File: src/rtl/lfsr15_key_driver_if.sv
// lfsr15_key_driver_if: control/key bundle between the key driver and its harness.
// Signals: start, hold (only with KEY_DRV_HOLD_EN), code[14:0], busy, done.
interface lfsr15_key_driver_if;
  logic        start;
`ifdef KEY_DRV_HOLD_EN
  logic        hold;
`endif
  logic [14:0] code;
  logic        busy;
  logic        done;

  // driver side
  modport master (
    input  start,
`ifdef KEY_DRV_HOLD_EN
    input  hold,
`endif
    output code,
    output busy,
    output done
  );

  // harness side
  modport slave (
    output start,
`ifdef KEY_DRV_HOLD_EN
    output hold,
`endif
    input  code,
    input  busy,
    input  done
  );
endinterface

File: src/rtl/lfsr15_key_driver.sv
// lfsr15_key_driver: mirrors the lock's 15-bit LFSR and presents STEPS keys per start.
// Ports: clk, rst (sync, active high), bus (master: start, hold, code, busy, done).
// Optional macro KEY_DRV_HOLD_EN adds the hold input that pauses a run.
module lfsr15_key_driver #(
  parameter int          STEPS = 11,
  parameter logic [14:0] SEED  = 15'h0001
) (
  input  logic clk,
  input  logic rst,
  lfsr15_key_driver_if.master bus
);

  typedef enum logic [1:0] {
    IDLE,
    RUN,
    DONE
  } state_t;

  localparam bit          NO_STEPS = (STEPS == 0);
  localparam logic [14:0] LAST     =
    NO_STEPS ? 15'd0 : 15'(STEPS - 1);

  state_t      st;
  logic [14:0] m;
  logic [14:0] cnt;
  logic        busy_q;
  logic        done_q;
  logic        hold_i;
  logic        key;

`ifdef KEY_DRV_HOLD_EN
  assign hold_i = bus.hold;
`else
  assign hold_i = 1'b0;
`endif

  // A key is on the bus exactly when the lock will compare and step.
  assign key = (st == RUN) && !hold_i;

  function automatic logic [14:0] lfsr_next(
    input logic [14:0] v
  );
    return {v[13:0], v[13] ^ v[14]};
  endfunction

  always_ff @(posedge clk) begin
    if (rst) begin
      st     <= IDLE;
      m      <= SEED;
      cnt    <= '0;
      busy_q <= 1'b0;
      done_q <= 1'b0;
    end else begin
      unique case (st)
        IDLE: begin
          if (bus.start) begin
            if (NO_STEPS) begin
              st     <= DONE;
              done_q <= 1'b1;
            end else begin
              st     <= RUN;
              cnt    <= '0;
              busy_q <= 1'b1;
            end
          end
        end
        RUN: begin
          if (key) begin
            m   <= lfsr_next(m);
            cnt <= cnt + 15'd1;
            if (cnt == LAST) begin
              st     <= DONE;
              busy_q <= 1'b0;
              done_q <= 1'b1;
            end
          end
        end
        DONE: begin
          st     <= IDLE;
          done_q <= 1'b0;
        end
        default: begin
          st     <= IDLE;
          busy_q <= 1'b0;
          done_q <= 1'b0;
        end
      endcase
    end
  end

  // 0 never matches a nonzero LFSR, so an idle bus cannot advance the lock.
  assign bus.code = key ? m : 15'h0000;
  assign bus.busy = busy_q;
  assign bus.done = done_q;

endmodule

File: src/flat_wrapper.sv
// flat-port wrapper written by rule: the top's interface ports become plain ports
module lfsr15_key_driver_flat 
#(
  parameter int          STEPS = 11,
  parameter logic [14:0] SEED  = 15'h0001
)
  (clk, rst, bus_start, bus_code, bus_busy, bus_done);
  lfsr15_key_driver_if bus_i ();
  input  logic clk;
  input  logic rst;
  input wire logic [$bits(bus_i.start)-1:0] bus_start;
  output wire logic [$bits(bus_i.code)-1:0] bus_code;
  output wire logic [$bits(bus_i.busy)-1:0] bus_busy;
  output wire logic [$bits(bus_i.done)-1:0] bus_done;
  assign bus_i.start = bus_start;
  assign bus_code = bus_i.code;
  assign bus_busy = bus_i.busy;
  assign bus_done = bus_i.done;
  lfsr15_key_driver #(.STEPS(STEPS), .SEED(SEED)) u_core (.clk(clk), .rst(rst), .bus(bus_i));
endmodule
File: config.mk
export PLATFORM = ihp-sg13g2
export DESIGN_NAME = lfsr15_key_driver_flat
export DESIGN_NICKNAME = d
export VERILOG_FILES = /design/src/rtl/lfsr15_key_driver_if.sv /design/src/rtl/lfsr15_key_driver.sv /design/src/flat_wrapper.sv
export SDC_FILE = /design/constraint.sdc
export NUM_CORES = 1
export LEC_CHECK = 0
export BUFFER_PORTS_ARGS = -buffer_cell sg13g2_buf_4
export CAP_MARGIN = 40
export CORE_UTILIZATION = 62
export DETAILED_ROUTE_END_ITERATION = 12
export GPL_TIMING_DRIVEN = 0
export PLACE_DENSITY = 0.91
export SLEW_MARGIN = 20
export SYNTH_ARGS = -nofsm -noshare
export SYNTH_HDL_FRONTEND = slang
export SYNTH_SLANG_ARGS = --single-unit
File: constraint.sdc
create_clock -name clk -period 1.6 [get_ports clk]
set_input_delay 0.24 -clock clk [delete_from_list [all_inputs] [get_ports clk]]
set_output_delay 0.24 -clock clk [all_outputs]
set_load 0.01 [all_outputs]
==> results of run 1 <==
sequential cells by signal (all words and copies together), names as in the netlist:
register         count
u_core.bus.busy      1
u_core.bus.done      1
u_core.cnt          15
u_core.m            15
u_core.st            2
metal layers:
layer,part of all wire,global-route usage,vias to the layer above
Metal5,0.0015,0,-
Metal4,0.044,0,2
Metal3,0.38,0.0999,58
Metal2,0.57,0.203,670
Metal1,-,-,824
worst max-delay path: stages (launching register included):
cell	delay, ns
dfrbpq_2	0.22
nor2b_1	0.10
buf_1	0.09
buf_2	0.12
buf_2	0.11
buf_4	0.12
nand2_1	0.08
inv_1	0.05
buf_4	0.09
final timing paths:
kind	depth (start not counted)	end
worst max-delay path	8	bus_code[5]
worst min register to register	2	u_core.bus.done
worst max register to register	4	u_core.cnt[13]
worst min-delay path	3	u_core.bus.busy
area by class of cell:
| cell class | count | share of cell area |
|---|---|---|
| Buffer | 8 | 0.0154 |
| Clock buffer | 9 | 0.0336 |
| Clock inverter | 6 | 0.00839 |
| Inverter | 26 | 0.0363 |
| Multi-Input combinational cell | 138 | 0.325 |
| Sequential cell | 34 | 0.428 |
| Tie cell | 34 | 0.0634 |
| Timing Repair Buffer | 27 | 0.0899 |
power groups by stage:
stage | logic, mW | clock network (mW) | registers (mW)
floorplan | 0.0452 | 0 | 1.18
global placement | 0.0680 | 0 | 1.18
detailed placement | 0.0746 | 0 | 1.18
CTS | 0.0761 | 0.429 | 1.16
global route | 0.0895 | 0.467 | 1.17
finish | 0.0795 | 0.421 | 1.17
logic make-up (layout without fill, tap and decap cells):
logic type,count (synthesis),after routing,synth area share
other cells,1,34,0.00231
mux,3,3,0.0179
buf+inv,34,76,0.0636
xor+xnor,1,1,0.00463
simple gates,99,99,0.271
compound gates,35,35,0.109
flops,34,34,0.531
cells in the final DEF, fill, tap and decap left out:
cell type | Yosys | final
a21o_1 | 1 | 1
a21oi_1 | 24 | 24
a221oi_1 | 3 | 3
a22oi_1 | 3 | 3
and2_1 | 2 | 2
and3_1 | 2 | 2
and4_1 | 1 | 1
buf_1 | 8 | 12
buf_2 | 0 | 2
buf_4 | 0 | 30
dfrbpq_1 | 34 | 33
dfrbpq_2 | 0 | 1
inv_1 | 26 | 32
mux2_1 | 2 | 2
mux2_2 | 1 | 1
nand2_1 | 40 | 40
nand2b_1 | 2 | 2
nand3_1 | 7 | 7
nand3b_1 | 1 | 1
nand4_1 | 5 | 5
nor2_1 | 20 | 20
nor2b_1 | 5 | 5
nor3_1 | 2 | 2
nor4_1 | 4 | 4
nor4_2 | 1 | 1
o21ai_1 | 4 | 4
or2_1 | 3 | 3
or3_1 | 3 | 3
or4_1 | 1 | 1
tiehi | 1 | 34
xor2_1 | 1 | 1
stage by stage:
| stage | setup WS, ns | instances | power, mW | utilization | instance area (um2) |
|---|---|---|---|---|---|
| after floorplan | 0.573 | 240 | 1.22 | - | 3380 |
| after global placement | 0.316 | 259 | 1.25 | 0.761 | 3650 |
| after detailed placement | 0.157 | 267 | 1.25 | 0.773 | 3710 |
| after CTS | 0.0431 | 282 | 1.67 | 0.808 | 3880 |
| after global routing | 0.00587 | 282 | 1.72 | 0.811 | 3890 |
| final | 0.147 | 282 | 1.67 | 0.811 | 3890 |
timing repair:
action | in CTS | in global routing
hold endpoints to repair | 0 | 0
cloned | 0 | 0
setup endpoints to repair | 12 | 12
gates resized for setup | 3 | 4
==> results.cfg, run 1 <==
[run_status]
outcome = finished, final reports clean

[power_and_ir_drop]
p_sw_frac = 0.158
seq_power_share = 0.700
cellLeakagePower_nw = 76.6
vdd_drop_max_v = 0.00344
clkPwrFrac = 0.253
p_comb_frac = 0.048
p_int_mw = 1.40
p_switching_mw = 0.263
power.density_mw_per_mm2 = 428

[finish]
multi_input_area_mm2 = 0.00126
seqCellArea_mm2 = 0.00167
fillerInstances = 199
layout.nets = 281
syn2layout_area_growth_pct = 24.1
drive_gt1_frac = 0.124
num_antenna_cells = 0

[sta]
drv_fanout = 0
period_share = 0.908
finClkSkew_ns = 0.00512
setup_viol_count_final = 0
tns_ns = 0
fmax_ghz = 0.688
rsz0062_at_grt = no
relSlewSlack = 0.905
maxSlewViolCount = 0
tightest_slew_ns = 0.239
fin_crit_ns = 1.45
hold_violations = 0
hold_ws_ns = 0.239

[job]
maxCapViolCount = 0

[floorplan]
initial_core_util = 0.653
boundaryPins = 20
dieArea_mm2 = 0.0113
die_w_um = 106
num_rows = 18
core_mm2 = 0.00480
tap_cells = 0
die_h_um = 106

[synth]
yosysTopAreaCell = dfrbpq_1
yosysSeqAreaShare = 0.531
synth.distinct_cells = 28
yosysWarnings = 1
ys.flop_type = dfrbpq_1
synthCells = 207
synth.cell_area_mm2 = 0.00314
synth_common_cells = nand2_1 (40), dfrbpq_1 (34), inv_1 (26)
synth_top_area_share = 0.531
syn_avg_cell_area_um2 = 15.2
synth.most_common_cell = nand2_1
ys_ff_latch = 34
synth.top_cells.by_area = dfrbpq_1 (53%), nand2_1 (9.3%), a21oi_1 (6.9%), nor2_1 (4.6%), inv_1 (4.5%)

[clock_network]
cts_root_buf = buf_4
cts.path.max_buffers = 2
clk_latency_ns = 0.22
cts_sinks = 34
postCtsSetupRepairBufs = 0
holdBufCountCts = 0
cts_inserted_buffers = 9
clkTransAtPathRegs_ns = 0.04
h-tree-depth = 3
tritoncts = built

[global_route]
grt_max_degree = 9
grt_pass1_vias = 1502
overflow = 0
antenna_found_initial = 0
grt_pass1_wl_mm = 8.86
grt_usage = 0.0723

[worst_setup_path]
worst-path-max-fanout = 8
crit_arrival_ns = 1.21
r2r-start = u_core.cnt[0]
regToRegSetupSlack_ns = 0.39
critPathLaunch = u_core.st[0]
cp.required_ns = 1.36
end_kind = output pin
start_kind = flip-flop
crit_type = reg2out

[worst_hold_path]
hold_path.class = in2reg
hp-start = rst

[route]
via_per_inst = 5.51
metal4_length_um = 237
wl_metal2_mm = 3.08
wl_metal3_mm = 2.05
route.detailed.drc = 0
ant_nets = 0
wl_per_cell_um = 19.1
routed_wl_mm = 5.37
vias = 1554
first_pass_iters = 4
drt_iter0_markers = 112

[placement]
hpwl_mm = 4.21
portBuffers = 19
gp_congestion = 0.472
Note: power is estimated with default switching activity, not from simulation.
==> inputs of run 2 (changes only) <==
--- a/config.mk
+++ b/config.mk
@@ -6,8 +6,10 @@
 export NUM_CORES = 1
 export LEC_CHECK = 0
 export BUFFER_PORTS_ARGS = -buffer_cell sg13g2_buf_4
-export CAP_MARGIN = 40
-export CORE_UTILIZATION = 62
+export CAP_MARGIN = 20
+export CELL_PAD_IN_SITES_DETAIL_PLACEMENT = 0
+export CELL_PAD_IN_SITES_GLOBAL_PLACEMENT = 1
+export CORE_UTILIZATION = 49
 export DETAILED_ROUTE_END_ITERATION = 12
 export GPL_TIMING_DRIVEN = 0
 export PLACE_DENSITY = 0.91
==> results.cfg, run 2 (same netlist as run 1, synthesis figures left out) <==
[floorplan]
die_h_um = 115
num_rows = 20
core_mm2 = 0.00602
boundaryPins = 20
initial_core_util = 0.521
die_w_um = 115
dieArea_mm2 = 0.0132
tap_cells = 0

[route]
via_per_inst = 5.36
metal4_length_um = 119
vias = 1511
route.detailed.drc = 0
ant_nets = 0
wl_per_cell_um = 19.6
wl_metal2_mm = 2.82
drt_iter0_markers = 53
wl_metal3_mm = 2.58
first_pass_iters = 4
routed_wl_mm = 5.52

[power_and_ir_drop]
p_int_mw = 1.40
cellLeakagePower_nw = 149
p_comb_frac = 0.049
power.density_mw_per_mm2 = 430
seq_power_share = 0.696
p_sw_frac = 0.162
vdd_drop_max_v = 0.00298
clkPwrFrac = 0.256
p_switching_mw = 0.272

[sta]
period_share = 0.914
hold_violations = 0
relSlewSlack = 0.910
rsz0062_at_grt = no
fin_ws_ns = 0.137
maxSlewViolCount = 0
fmax_ghz = 0.684
fin_crit_ns = 1.46
drv_fanout = 0
setup_viol_count_final = 0
finClkSkew_ns = 0.00332
tns_ns = 0
tightest_slew_ns = 0.226

[finish]
multi_input_area_mm2 = 0.00127
top_regs = u_core.cnt x15, u_core.m x15, u_core.st x2
layout_common_cells = nand2_1 (39), tiehi (34), dfrbpq_1 (33), inv_1 (32), buf_4 (30)
layout.nets = 281
num_antenna_cells = 0
seqCellArea_mm2 = 0.00167
drive_gt1_frac = 0.128
fillerInstances = 322
syn2layout_area_growth_pct = 24.2
final_common_cell = nand2_1
utilization = 0.647

[worst_setup_path]
r2r-start = u_core.cnt[0]
cp.required_ns = 1.36
r2r-end = u_core.cnt[13]
crit_buf_inv = 6
critPathLaunch = u_core.st[0]
start_kind = flip-flop
crit_arrival_ns = 1.22
crit_cells = 8
end_kind = output pin
regToRegSetupSlack_ns = 0.36
cp_cell_sequence = nor2b_1 -> buf_1 -> buf_2 -> buf_1 -> buf_4 -> nand2_1 -> inv_1 -> buf_4
crit_type = reg2out
cp_top_family = buffers and inverters
max_stage_delay_ns = 0.22
worst-path-max-fanout = 8
cpMaxStageDelayCell = dfrbpq_2
worst-r2r-cell-count = 4

[global_route]
overflow = 0
use_metal4 = 0
gr-usage-metal3 = 0.105
antenna_found_initial = 0
grt-busiest-layer = Metal2
grt_pass1_wl_mm = 9.09
use_metal2 = 0.157
grt_usage = 0.0641
grt_max_degree = 9
grt_pass1_vias = 1507

[clock_network]
cts_inserted_buffers = 9
holdBufCountCts = 0
h-tree-depth = 3
postCtsSetupRepairBufs = 0
clk_latency_ns = 0.22
cts.path.max_buffers = 2
tritoncts = built
cts_sinks = 34
clkTransAtPathRegs_ns = 0.04
cts_root_buf = buf_4

[placement]
place_ws_ns = 0.160
gp_congestion = 0.471
hpwl_mm = 4.17
portBuffers = 19

[worst_hold_path]
hp-start = rst
whs_endpoint = u_core.bus.busy
hold_path.class = in2reg
min_path_cells = 3

[job]
maxCapViolCount = 0

[run_status]
outcome = finished, final reports clean
-- run 2: changes by cell type in the layout (fill, tap and decap cells not counted) --
cell	previous run	this run
nand2_2	0	1
nand2_1	40	39
-- run 2: worst max-delay path by stage --
stage               slack [ns]              to
finish                    0.14     bus_code[3]
floorplan                 0.57  u_core.cnt[13]
global route              0.01     bus_code[5]
detailed placement        0.16     bus_code[7]
global placement          0.30     bus_code[5]
CTS                       0.04     bus_code[7]
-- run 2: per-layer routing --
layer | part of all wire | vias to the layer above
Metal3 | 0.47 | 16
Metal4 | 0.022 | 0
Metal2 | 0.51 | 672
Metal1 | - | 823
Metal5 | 0 | -
-- run 2: final cells by class --
type,count,area share
plain buffers,8,0.0154
clock buffers,9,0.0335
clock inverters,6,0.00838
inverters,26,0.0363
multi-input cells,138,0.325
flip-flops and latches,34,0.428
tie cells,34,0.0633
repair buffers,27,0.0899
-- run 2: worst min-delay path: stages --
cell and delay (ns):
buf_4 0.07, or2_1 0.07, a21oi_1 0.03
-- run 2: power groups by stage --
stage | clock (mW) | combinational, mW | sequential, mW
global route | 0.477 | 0.0921 | 1.17
floorplan | 0 | 0.0452 | 1.18
CTS | 0.435 | 0.0786 | 1.16
detailed placement | 0 | 0.0768 | 1.18
finish | 0.428 | 0.0818 | 1.17
global placement | 0 | 0.0710 | 1.18
-- run 2: stage by stage --
stage | power, mW | std cells | hold slack, ns | area, um2
after detailed placement | 1.26 | 267 | 0.290 | 3710
after CTS | 1.68 | 282 | 0.225 | 3880
after floorplan | 1.22 | 240 | 0.275 | 3380
after global routing | 1.73 | 282 | 0.213 | 3900
after global placement | 1.25 | 259 | 0.282 | 3650
final | 1.68 | 282 | 0.228 | 3900
-- run 2: timing repair --
action                     CTS  global route
setup endpoints to repair   12            12
pin swaps                    0             0
gates resized for setup      3             5
==> inputs of run 3 (changes only) <==
==> constraint.sdc (replaced) <==
create_clock -name clk -period 1.8 [get_ports clk]
set_input_delay 0.27 -clock clk [delete_from_list [all_inputs] [get_ports clk]]
set_output_delay 0.27 -clock clk [all_outputs]
set_load 0.01 [all_outputs]
==> results.cfg, run 3 (same netlist as run 1, synthesis figures left out) <==
[run_status]
outcome = finished, final reports clean

[route]
via_per_inst = 5.35
route.detailed.drc = 0
wl_metal2_mm = 2.78
wl_metal3_mm = 2.60
routed_wl_mm = 5.51
first_pass_iters = 4
ant_nets = 0
maxUsedRoutingLayer = Metal4
vias = 1508
metal4_length_um = 137
wl_per_cell_um = 19.5
drt_iter0_markers = 62

[finish]
layout_common_cells = nand2_1 (40), dfrbpq_1 (34), tiehi (34), inv_1 (32), buf_4 (28)
utilization = 0.644
num_antenna_cells = 0
syn2layout_area_growth_pct = 23.7
layout.nets = 281
drive_gt1_frac = 0.117
fin_cells = 282
final_common_cell = nand2_1
top_regs = u_core.cnt x15, u_core.m x15, u_core.st x2

[clock_network]
cts_resized = 0
holdBufCountCts = 0
cts.path.max_buffers = 2
cts_root_buf = buf_4
clkTransAtPathRegs_ns = 0.04
cts_inserted_buffers = 9
clk_latency_ns = 0.22
postCtsSetupRepairBufs = 0
h-tree-depth = 3
tritoncts = built
cts_sinks = 34

[worst_setup_path]
r2r-start = u_core.cnt[0]
worst-r2r-cell-count = 4
r2r-end = u_core.cnt[13]
end_kind = output pin
crit_type = reg2out
endpoint = bus_code[7]
worst-path-max-fanout = 8
critPathLaunch = u_core.st[0]
cp.required_ns = 1.53
crit_arrival_ns = 1.32
regToRegSetupSlack_ns = 0.57
start_kind = flip-flop

[floorplan]
boundaryPins = 20
core_mm2 = 0.00602
dieArea_mm2 = 0.0132
die_h_um = 115
num_rows = 20
tap_cells = 0
initial_core_util = 0.521
die_w_um = 115

[global_route]
grt_pass1_wl_mm = 9.09
grt_pass1_vias = 1503
grt_max_degree = 9
overflow = 0
grt_usage = 0.0641
antenna_found_initial = 0

[worst_hold_path]
min_path_cells = 3
hold_path.class = in2reg

[power_and_ir_drop]
power.density_mw_per_mm2 = 383
finalPower_mw = 1.49
cellLeakagePower_nw = 150
vdd_drop_max_v = 0.00265

[placement]
gp_congestion = 0.471
hpwl_mm = 4.17
portBuffers = 19
dpl.cell_count = 267

[sta]
finClkSkew_ns = 0.00323
rsz0062_at_grt = no
maxSlewViolCount = 0
period_share = 0.884
setup_viol_count_final = 0
relSlewSlack = 0.910
tns_ns = 0
tightest_slew_ns = 0.227
fmax_ghz = 0.629
hold_violations = 0
fin_crit_ns = 1.59
drv_fanout = 0

[job]
maxCapViolCount = 0
[run 3: worst max-delay path: stages, from the launching register on]
cell and delay (ns):
dfrbpq_1 0.24, nor2b_1 0.12, buf_1 0.09, buf_2 0.13, buf_1 0.13, buf_2 0.16, nand2_1 0.10, inv_1 0.05
buf_4 0.09
[run 3: area by class of cell]
type                       instances  area [um2]
inverter                          26         142
timing repair buffer              27         339
sequential                        34        1670
tie                               34         247
multi-input combinational        138        1260
fill                             320        2140
clock inverter                     6        32.7
clock buffer                       9         131
buffer                             8        58.1
[run 3: routing by layer]
| layer | global-route usage | vias up |
|---|---|---|
| Metal5 | 0 | - |
| Metal4 | 0 | 0 |
| Metal2 | 0.157 | 671 |
| Metal1 | - | 821 |
| Metal3 | 0.105 | 16 |
[run 3: worst min path at each step]
stage,from,endpoint
floorplan,u_core.cnt[9],u_core.cnt[9]
detailed placement,u_core.bus.done,u_core.bus.done
global route,rst,u_core.bus.busy
finish,rst,u_core.bus.busy
CTS,rst,u_core.bus.busy
global placement,u_core.bus.done,u_core.bus.done
[run 3: through the flow]
stage	setup WS, ns	hold WS [ns]	cell area [um2]
after floorplan	0.767	0.275	3380
after global placement	0.468	0.282	3650
final	0.209	0.258	3880
after global routing	0.0701	0.243	3880
after detailed placement	0.330	0.290	3710
after CTS	0.0793	0.255	3870
[run 3: report_power, final]
part,total (mW),internal [mW],switching (mW)
Sequential,1.04,1.03,0.00568
Clock,0.380,0.193,0.187
Combinational,0.0707,0.0225,0.0482
